`src/rtl/operand_loader_pkg.sv`:
```
// Shared ALU front-end definitions: data widths, loader FSM encoding and
// the switch-to-operand sign extension.
package operand_loader_pkg;

    localparam int OPERAND_W = 32;
    localparam int SW_W      = 8;
    localparam int OP_W      = 3;

    // Encodings are visible on the board LEDs, so they are pinned explicitly.
    typedef enum logic [1:0] {
        GET_A = 2'd0,
        GET_B = 2'd1,
        ISSUE = 2'd2,
        HOLD  = 2'd3
    } loader_state_e;

    function automatic logic [OPERAND_W-1:0] sign_extend(input logic [SW_W-1:0] v);
        return {{(OPERAND_W-SW_W){v[SW_W-1]}}, v};
    endfunction

endpackage

```
`src/rtl/operand_loader_btn_debounce.sv`:
```
// Push-button conditioner: synchronizer chain, stability counter and a
// one-cycle rising-edge pulse on the debounced level.
module btn_debounce #(
    parameter int DEBOUNCE_CYCLES = 1000000,
    parameter int SYNC_STAGES     = 2
) (
    input  logic clk,
    input  logic rst,
    input  logic btn_raw,
    output logic press
);

    localparam int              CNT_W    = $clog2(DEBOUNCE_CYCLES);
    localparam logic [CNT_W-1:0] CNT_LAST = CNT_W'(DEBOUNCE_CYCLES - 1);

    logic [SYNC_STAGES-1:0] r_sync;
    logic [CNT_W-1:0]       r_cnt;
    logic                   r_level;
    logic                   r_press;

    logic w_synced;
    logic w_differ;
    logic w_toggle;

    assign w_synced = r_sync[SYNC_STAGES-1];
    assign w_differ = (w_synced != r_level);
    assign w_toggle = w_differ && (r_cnt == CNT_LAST);
    assign press    = r_press;

    always_ff @(posedge clk) begin
        if (rst) begin
            r_sync  <= '0;
            r_cnt   <= '0;
            r_level <= 1'b0;
            r_press <= 1'b0;
        end else begin
            // NOTE: every flop here uses <=, so each stage samples its
            // predecessor's pre-edge value and the chain really is SYNC_STAGES deep.
            r_sync[0] <= btn_raw;
            for (int i = 1; i < SYNC_STAGES; i++) begin
                r_sync[i] <= r_sync[i-1];
            end

            // Any agreeing cycle restarts the stability window.
            if (!w_differ || w_toggle) begin
                r_cnt <= '0;
            end else begin
                r_cnt <= r_cnt + 1'b1;
            end

            if (w_toggle) begin
                r_level <= ~r_level;
            end
            r_press <= w_toggle && !r_level;
        end
    end

endmodule

```
`src/rtl/operand_loader.sv`:
```
// Collects operand A, operand B and the opcode from board switches, one
// debounced button press per step, then issues them to the ALU.
module operand_loader
    import operand_loader_pkg::*;
#(
    parameter int DEBOUNCE_CYCLES = 1000000,
    parameter int SYNC_STAGES     = 2
) (
    input  logic                 clk,
    input  logic                 rst,
    input  logic                 btn,
    input  logic [SW_W-1:0]      sw,
    input  logic [OP_W-1:0]      op_sw,
    output logic [OPERAND_W-1:0] a_out,
    output logic [OPERAND_W-1:0] b_out,
    output logic [OP_W-1:0]      op_out,
    output logic                 valid,
    output logic [1:0]           state_led
);

    logic w_press;
    logic w_cap_a;
    logic w_cap_b;

    loader_state_e r_state;
    loader_state_e w_next_state;

    logic [OPERAND_W-1:0] r_a;
    logic [OPERAND_W-1:0] r_b;
    logic [OP_W-1:0]      r_op;

    btn_debounce #(
        .DEBOUNCE_CYCLES (DEBOUNCE_CYCLES),
        .SYNC_STAGES     (SYNC_STAGES)
    ) u_debounce (
        .clk     (clk),
        .rst     (rst),
        .btn_raw (btn),
        .press   (w_press)
    );

    always_comb begin
        // NOTE: defaults first so no path through the case leaves a
        // signal unassigned, which would otherwise infer a latch.
        w_next_state = r_state;
        w_cap_a      = 1'b0;
        w_cap_b      = 1'b0;
        case (r_state)
            GET_A, HOLD: if (w_press) begin
                w_cap_a      = 1'b1;
                w_next_state = GET_B;
            end
            GET_B: if (w_press) begin
                w_cap_b      = 1'b1;
                w_next_state = ISSUE;
            end
            ISSUE:   w_next_state = HOLD;
            default: w_next_state = GET_A;
        endcase
    end

    always_ff @(posedge clk) begin
        if (rst) begin
            r_state <= GET_A;
        end else begin
            r_state <= w_next_state;
        end
    end

    // B and the opcode deliberately survive a re-load of A from HOLD.
    always_ff @(posedge clk) begin
        if (rst) begin
            r_a  <= '0;
            r_b  <= '0;
            r_op <= '0;
        end else begin
            if (w_cap_a) begin
                r_a <= sign_extend(sw);
            end
            if (w_cap_b) begin
                r_b  <= sign_extend(sw);
                r_op <= op_sw;
            end
        end
    end

    assign a_out     = r_a;
    assign b_out     = r_b;
    assign op_out    = r_op;
    assign valid     = (r_state == ISSUE);
    assign state_led = r_state;

endmodule
```
`config.mk`:
```
export PLATFORM = asap7
export DESIGN_NAME = operand_loader
export DESIGN_NICKNAME = d
export VERILOG_FILES = /design/src/rtl/operand_loader_pkg.sv /design/src/rtl/operand_loader_btn_debounce.sv /design/src/rtl/operand_loader.sv
export SDC_FILE = /design/constraint.sdc
export NUM_CORES = 1
export LEC_CHECK = 0
export BUFFER_PORTS_ARGS = -buffer_cell BUFx2_ASAP7_75t_R
export CAP_MARGIN = 20
export CORE_ASPECT_RATIO = 1.25
export CORE_MARGIN = 1
export CORE_UTILIZATION = 35
export CORNER = BC
export CTS_BUF_LIST = BUFx4_ASAP7_75t_R BUFx8_ASAP7_75t_R
export DETAILED_ROUTE_END_ITERATION = 12
export PLACE_DENSITY = 0.63
export SYNTH_ARGS = -nofsm -noshare
export SYNTH_HDL_FRONTEND = slang
export SYNTH_HIERARCHICAL = 1
export SYNTH_MINIMUM_KEEP_SIZE = 0
export SYNTH_SLANG_ARGS = --single-unit
```
`constraint.sdc`:
```
# times in ps, capacitances in fF
create_clock -name clk -period 285 [get_ports clk]
set_input_delay 14.25 -clock clk [delete_from_list [all_inputs] [get_ports clk]]
set_output_delay 14.25 -clock clk [all_outputs]
set_load 10 [all_outputs]
```
==> results.toml, run 1 <==
[floorplan]
die_x_um = 10.4
placementRows = 38
die_h_um = 12.5
io_pins = 84
core-area_um2 = 85.9
dieArea_um2 = 130
start_util_pct = 36.1

[global_route]
gr-total-overflow = 0
grt_max_degree = 27
grt_pass1_vias = 2011
grt_pass1_wl_um = 922
track_usage_pct = 5.39

[synthesis]
synth.distinct_cells = 29
syn-instance-count = 249
syn_area_um2 = 31.0
synth_seq_area_share_pct = 42.4
syn_nets = 263
postSynthAreaPerCell_um2 = 0.124
ys_warn_count = 33
synth_seq_cells = 45
async_flop_share_pct = 0
synth_ff_type = "DFFHQNx1"

[power_and_ir_drop]
p_sw_share_pct = 21.7
power_switching_w = 0.0000798
clkPwrFrac_pct = 31.8
cellLeakagePower_nw = 24.1
ir_drop_uv = 2340
p_total_w = 0.000368
intPower_w = 0.000288
combPwrFrac_pct = 3.4
p_per_area_nw_per_um2 = 10100
seqPwrFrac_pct = 64.7

[clocking]
cts_tree = "done"
clockBufferDepth = 2
cts_sinks = 45
ctsHtreeMaxLevel = 2
clk_pin_slew_ps = 19
postCtsSetupBuffers = 0
numCtsBuffers = 5
cts_root_buf = "BUFx4"
insertion_delay_ps = 43

[place]
io_buffers = 83
postPlaceCellArea_um2 = 34.9
gp_congestion = 0.523
place_hpwl_um = 430

[layout]
nFillCells = 437
diodes = 0
nNetsFinal = 307
area_delta_synth_final_pct = 17.3
regArea_um2 = 13.1
final_cell_area_um2 = 36.3
drive_above_1_share_pct = 51.7
multi_input_area_um2 = 12.2

[worst_setup_path]
critPathMaxFanout = 20
critPathKind = "register to register"
start_kind = "register"
worstPathArrival_ps = 279
crit_path_end_kind = "register"
required_ps = 326

[detailed_routing]
wire_per_inst_um = 1.57
m3_length_um = 253
first_iter_violations = 56
drc = 0
dr.pass1.iters = 3
routed_wl_um = 577
m2_length_um = 235
dr_total_vias = 2137
m4_length_um = 69
viasPerCell = 5.81
antenna_left = 0

[sta]
holdWs_ps = 3.15
finalSetupViolations = 0
hold_viol = 0
fin_skew_ps = 3.15
finalSetupTns_ps = 0
slew_violations = 0
max_freq_mhz = 4190
period_share_pct = 83.8
rsz0062_at_grt = "false"
worst_pin_slew_ps = 102
layout_min_cycle_time_ps = 239
slew-limit-headroom_pct = 68.0

[job]
max_cap_viol_count = 0

[min_path]
worstHoldPathType = "input port to register"

[outcome]
status = "completed"
worst max-delay path, cell delays in order, from the launching register on:
cell	delay, ps
DFFHQNx1	50
OR5x1	50
NOR2x1	11
AND5x1	38
NOR3x1	52
AND2x2	33
logic make-up (layout without fill, tap and decap cells):
family / Yosys count / count (layout) / synth area share [%]
buf+inv: 88 / 131 / 18.4
simple gates: 74 / 74 / 23.1
flops: 45 / 45 / 42.4
compound gates: 34 / 34 / 11.9
xor+xnor: 8 / 8 / 4.24
cells in the mapped netlist, types with 3 or more instances:
library cell / number / area [um^2]
BUFx2: 52 / 3.79
DFFHQNx1: 45 / 13.1
INVx1: 27 / 1.18
OA211x2: 20 / 2.33
AND3x1: 15 / 1.31
OR4x1: 15 / 1.53
NAND2x1: 12 / 1.05
AO21x1: 8 / 0.700
AND2x2: 7 / 0.612
OR3x1: 6 / 0.525
BUFx3: 5 / 0.437
OR2x2: 4 / 0.350
XOR2x2: 4 / 0.642
INVx2: 3 / 0.175
OA21x2: 3 / 0.306
OAI21x1: 3 / 0.350
power groups by stage:
stage	Combinational (W)	Clock, W	Sequential [W]
after global placement	0.00000898	0	0.000247
after detailed placement	0.00000901	0	0.000247
after CTS	0.0000127	0.000120	0.000238
after global routing	0.0000133	0.000126	0.000238
final	0.0000127	0.000117	0.000238
after floorplan	0.00000437	0	0.000247
final cells by class:
class                      instances  area share (%)
clock buffer                       5            1.40
clock inverter                     1           0.160
inverter                          30            3.73
multi-input combinational        116            33.5
sequential                        45            36.1
tap                               76            6.10
timing repair buffer              95            19.1
cells in the final DEF, fill, tap and decap left out, types with 3 or more instances in the layout:
master    netlist  final
NAND2x1        12     12
OA211x2        20     20
OR3x1           6      6
BUFx2          52     95
INVx2           3      4
AO21x1          8      8
XOR2x2          4      4
BUFx4           0      5
OA21x2          3      3
AND3x1         15     15
AND2x2          7      7
OR2x2           4      4
OR4x1          15     15
DFFHQNx1       45     45
OAI21x1         3      3
INVx1          27     27
per-layer routing:
metal / up-vias / GRT usage (%) / share of wire (%)
M1: 866 / - / -
M2: 1108 / 11.7 / 41
M3: 138 / 10.6 / 44
M4: 25 / 2.40 / 12
M5: 0 / 1.77 / 3.1
M6: 0 / 0 / 0
M7: - / 0 / 0
final timing paths:
path | startpoint | end | slack, ps | depth (start not counted)
max | u_debounce/r_cnt[0] | u_debounce/r_cnt[15] | 46 | 5
min reg2reg | u_debounce/r_sync[0] | u_debounce/r_sync[1] | 34 | 1
min | sw[2] | a_out[2] | 3 | 3
max reg2reg | u_debounce/r_cnt[0] | u_debounce/r_cnt[15] | 46 | 5
timing repair:
| item | CTS | global route |
|---|---|---|
| gates resized for setup | 0 | 0 |
| endpoints found under the hold margin | 11 | 0 |
| hold buffers | 12 | 0 |
flip-flops by register name, indices dropped and copies added (netlist names):
signal / cells
a_out: 8
b_out: 8
op_out: 3
state_led: 2
u_debounce/press: 1
u_debounce/r_cnt: 20
u_debounce/r_level: 1
u_debounce/r_sync: 2
stage by stage:
stage	setup WS [ps]	instances	util (%)
floorplan	64.9	249	-
detailed placement	43.1	350	40.6
global placement	45.6	350	40.6
global route	36.3	368	42.3
CTS	46.3	368	42.3
finish	46.1	368	42.3
Note: power is estimated with default switching activity, not from simulation.
==> inputs of run 2 (changes only) <==
Clock period 285 ps to 230 ps, I/O delays scaled along.
==> run 2 against run 1 <==
  * Sequential share of layout area down 1.2 points
  * Critical endpoint is now u_debounce/r_cnt[1]
  * Combinational power rose by 38%
  * Via count fell by 0.28%
  * Flip-flop and latch count is the same
  * Critical path type unchanged
  * Register-to-register slack worse by 26 ps
  * Die area is the same
  * Clock-buffer cell count up 1
  * Cell area rose by 3.3%
==> results.toml, run 2 (same netlist as run 1, synthesis figures left out) <==
[global_route]
grt_pass1_vias = 2024
grt_use_m3_pct = 10.1
gr-total-overflow = 0
track_usage_pct = 5.15
grt_max_degree = 27
top_usage_layer = "M2"
use_m2_pct = 11.4
grt_use_m4_pct = 2.33
grt_pass1_wl_um = 884

[sta]
slew-limit-headroom_pct = 68.1
rsz0062_at_grt = "false"
worst_pin_slew_ps = 102
finalSetupViolations = 0
fin_skew_ps = 2.63
holdWs_ps = 0.328
slew_violations = 0
max_freq_mhz = 4760
finalSetupTns_ps = 0
fin_ws_ps = 19.9
hold_viol = 0
period_share_pct = 91.4
layout_min_cycle_time_ps = 210

[clocking]
cts_root_buf = "BUFx4"
hold_buffers = 12
numCtsBuffers = 5
cts_resized = 0
clockBufferDepth = 2
ctsHtreeMaxLevel = 2
cts_tree = "done"
cts_sinks = 45
postCtsSetupBuffers = 0
clk_pin_slew_ps = 19
insertion_delay_ps = 42

[power_and_ir_drop]
combPwrFrac_pct = 3.6
seqPwrFrac_pct = 61.3
clkPwrFrac_pct = 35.1
p_per_area_nw_per_um2 = 12800
power_switching_w = 0.000102
p_sw_share_pct = 21.2
cellLeakagePower_nw = 25.7
intPower_w = 0.000378
ir_drop_uv = 4310

[layout]
diodes = 0
drive_above_1_share_pct = 53.8
regArea_um2 = 13.1
top_register = "u_debounce/r_cnt"
nFillCells = 425
utilization_pct = 43.7
nNetsFinal = 319
final_common_cell = "BUFx2"
final_cell_mix = "98 x BUFx2, 45 x DFFHQNx1, 27 x INVx1"
area_delta_synth_final_pct = 21.2
multi_input_area_um2 = 12.2
largest_reg_flops = 20

[detailed_routing]
routed_wl_um = 565
dr_total_vias = 2131
wire_per_inst_um = 1.48
dr.pass1.iters = 3
first_iter_violations = 54
drc = 0
antenna_left = 0
viasPerCell = 5.59

[worst_setup_path]
crit_path_max_incr_delay_ps = 47
crit_path_end_kind = "register"
r2r-end = "u_debounce/r_cnt[1]"
worstPathArrival_ps = 250
required_ps = 270
critPathKind = "register to register"
rrSetupSlack_ps = 20
critPathSlowestCell = "DFFHQNx1"
critPathMaxFanout = 20
rr_worst_depth = 6
critPathMostFrequentCell = "AND5x1"
cp_cell_sequence = "AND4x1 > AND5x1 > AND5x1 > NOR3x1 > BUFx3 > AND2x2"
reg2reg_from = "u_debounce/r_cnt[13]"
cp-endpoint = "u_debounce/r_cnt[1]"
crit_start = "u_debounce/r_cnt[13]"
start_kind = "register"

[floorplan]
die_x_um = 10.4
start_util_pct = 36.1
dieArea_um2 = 130
core-area_um2 = 85.9
placementRows = 38
die_h_um = 12.5
io_pins = 84

[min_path]
worstHoldPathType = "input port to register"

[job]
max_cap_viol_count = 0

[place]
gp_congestion = 0.516
io_buffers = 83
place_hpwl_um = 428
place_ws_ps = 17.2

[outcome]
status = "completed"
run 2: cell count changes in the layout (fill, tap and decap cells not counted), sizes merged:
| cell | delta |
|---|---|
| BUF | +13 |
run 2: worst min-delay path by stage:
| stage | startpoint | endpoint | cells after the start |
|---|---|---|---|
| after floorplan | rst | u_debounce/r_sync[1] | 1 |
| after global placement | rst | u_debounce/r_sync[1] | 2 |
| after detailed placement | rst | u_debounce/r_sync[1] | 2 |
| after CTS | sw[2] | a_out[2] | 3 |
| after global routing | sw[1] | a_out[1] | 3 |
| final | rst | u_debounce/r_sync[1] | 4 |
run 2: per-stage QoR:
step	cell area (um^2)	power [W]	std cells
2_1_floorplan	31.0	0.000311	249
3_3_place_gp	35.7	0.000318	359
3_5_place_dp	35.7	0.000318	359
4_1_cts	37.3	0.000484	378
5_1_grt	37.6	0.000492	381
6_report	37.6	0.000480	381
run 2: power groups by stage:
stage	clock, W	combinational (W)	sequential, W
floorplan	0	0.00000541	0.000306
global placement	0	0.0000119	0.000306
detailed placement	0	0.0000120	0.000306
CTS	0.000173	0.0000165	0.000294
global route	0.000180	0.0000186	0.000294
finish	0.000169	0.0000175	0.000294
run 2: final cells by class:
cell class,instances,share of cell area [%]
clock inverters,1,0.233
multi-input cells,116,32.4
clock buffers,6,1.82
inverters,30,3.61
well taps,76,5.90
flip-flops and latches,45,34.9
repair buffers,107,21.1
run 2: routing by layer:
metal  vias to the layer above  wire length, um
M7                           -                0
M5                           0               20
M3                         122              238
M2                        1098              242
M6                           0                0
M1                         890                -
M4                          21               63
run 2: worst max-delay path: cells and delay by family (launching register included):
family	cells	cell delay (ps)
buffers and inverters	1	26
and+or+nand+nor	5	131
DFF	1	47
==> inputs of run 3 (changes only) <==
Settings changed: CAP_MARGIN 20 to not set, CORE_ASPECT_RATIO 1.25 to 1.4.
Clock period 230 ps to 220 ps, I/O delays scaled along.
==> run 3 against run 2 <==
  * Sequential share of layout area down 0.76 points
  * Power up 3.6%
  * Via count up 2.7%
  * Worst hold slack better by 1.4 ps
  * Clock power about the same
  * Sequential power up 5%
  * Worst setup slack worse by 6.8 ps
  * Clock skew up 0.36 ps
  * Global-route usage up 0.22 points
  * Routed wire length up 3.2%
  * Non-clock buffer count up 9
  * Largest cell class unchanged
  * Largest power group unchanged
==> results.toml, run 3 (same netlist as run 1, synthesis figures left out) <==
[sta]
slew_violations = 0
layout_min_cycle_time_ps = 207
finalSetupViolations = 0
hold_viol = 0
slew-limit-headroom_pct = 67.6
holdWs_ps = 1.68
rsz0062_at_grt = "false"
fin_skew_ps = 2.99
max_freq_mhz = 4830
worst_pin_slew_ps = 104
period_share_pct = 94.0
fin_ws_ps = 13.1
finalSetupTns_ps = 0

[layout]
final_common_cell = "BUFx2"
diodes = 0
area_delta_synth_final_pct = 23.9
largest_reg_flops = 20
nNetsFinal = 328
drive_above_1_share_pct = 55.2
nFillCells = 445
top_register = "u_debounce/r_cnt"
final_cells = 395
final_cell_mix = "104 x BUFx2, 45 x DFFHQNx1, 27 x INVx1"

[floorplan]
io_pins = 84
die_x_um = 9.95
core-area_um2 = 85.1
placementRows = 40
start_util_pct = 36.4
dieArea_um2 = 131
die_h_um = 13.1

[worst_setup_path]
critPathKind = "register to register"
required_ps = 256
critPathSlowestCell = "DFFHQNx1"
worstPathArrival_ps = 242
crit_path_end_kind = "register"
start_kind = "register"
rr_worst_depth = 5
critPathMaxFanout = 8
crit_path_max_incr_delay_ps = 44
cp_cell_sequence = "OR5x1 > OR4x2 > OR4x1 > XOR2x2 > AND2x4"

[detailed_routing]
antenna_left = 0
drc = 0
wire_per_inst_um = 1.48
dr_total_vias = 2188
routed_wl_um = 583
viasPerCell = 5.54
first_iter_violations = 44
dr.pass1.iters = 2

[place]
gp_congestion = 0.514
io_buffers = 83
place_ws_ps = 9.65
dp.cells = 366
place_hpwl_um = 435

[global_route]
gr-total-overflow = 0
grt_max_degree = 27
grt_pass1_wl_um = 937
track_usage_pct = 5.37
grt_pass1_vias = 2077

[clocking]
numCtsBuffers = 5
ctsHtreeMaxLevel = 2
cts_tree = "done"
cts_resized = 0
hold_buffers = 21
insertion_delay_ps = 43
cts_root_buf = "BUFx4"
postCtsSetupBuffers = 0
clk_pin_slew_ps = 19
cts_sinks = 45
clockBufferDepth = 2

[power_and_ir_drop]
p_per_area_nw_per_um2 = 13000
p_total_w = 0.000498
cellLeakagePower_nw = 26.5
ir_drop_uv = 3120

[min_path]
hold_path_depth = 4
worstHoldPathType = "input port to register"

[outcome]
status = "completed"

[job]
max_cap_viol_count = 0
==> run 3: worst paths after layout <==
path / start / endpoint / slack, ps
setup reg to reg: u_debounce/r_cnt[3] / u_debounce/r_cnt[14] / 13
setup / recovery: u_debounce/r_cnt[3] / u_debounce/r_cnt[14] / 13
hold reg to reg: u_debounce/r_level / u_debounce/press / 41
hold / removal: rst / u_debounce/press / 2
==> run 3: layer usage <==
layer  share of wire, %  wire length (um)  up-vias  GRT usage, %
M1                    -                 -      910             -
M2                   39               228     1133          11.3
M3                   47               273      113          10.7
M4                  9.8                57       32          2.12
M5                  3.9                23        0          2.22
M6                    0                 0        0             0
M7                    0                 0        -             0
==> run 3: cell type report <==
class | count | area [um^2] | area share [%]
repair buffers | 116 | 8.69 | 22.6
well taps | 80 | 2.33 | 6.08
flip-flops and latches | 45 | 13.1 | 34.2
clock inverters | 2 | 0.117 | 0.304
inverters | 30 | 1.36 | 3.53
multi-input cells | 116 | 12.2 | 31.7
clock buffers | 6 | 0.612 | 1.60
==> run 3: where the power goes <==
group          leakage, nW  internal [W]  switching (W)
Clock                0.522     0.0000684       0.000101
Combinational         18.5     0.0000122     0.00000853
Sequential            7.42      0.000307    0.000000585
Total                 26.5      0.000388       0.000110
==> run 3: stage by stage <==
step           area, um^2  utilization, %
2_1_floorplan        31.0               -
3_3_place_gp         36.1            42.4
3_5_place_dp         36.1            42.4
4_1_cts              38.4            45.1
5_1_grt              38.4            45.1
6_report             38.4            45.1
==> run 3: worst max-delay path: cells and delay by family (launching register included) <==
family	cells	cell delay, ps
xor gates and xnor gates	1	27
DFF	1	44
and+or+nand+nor	4	129
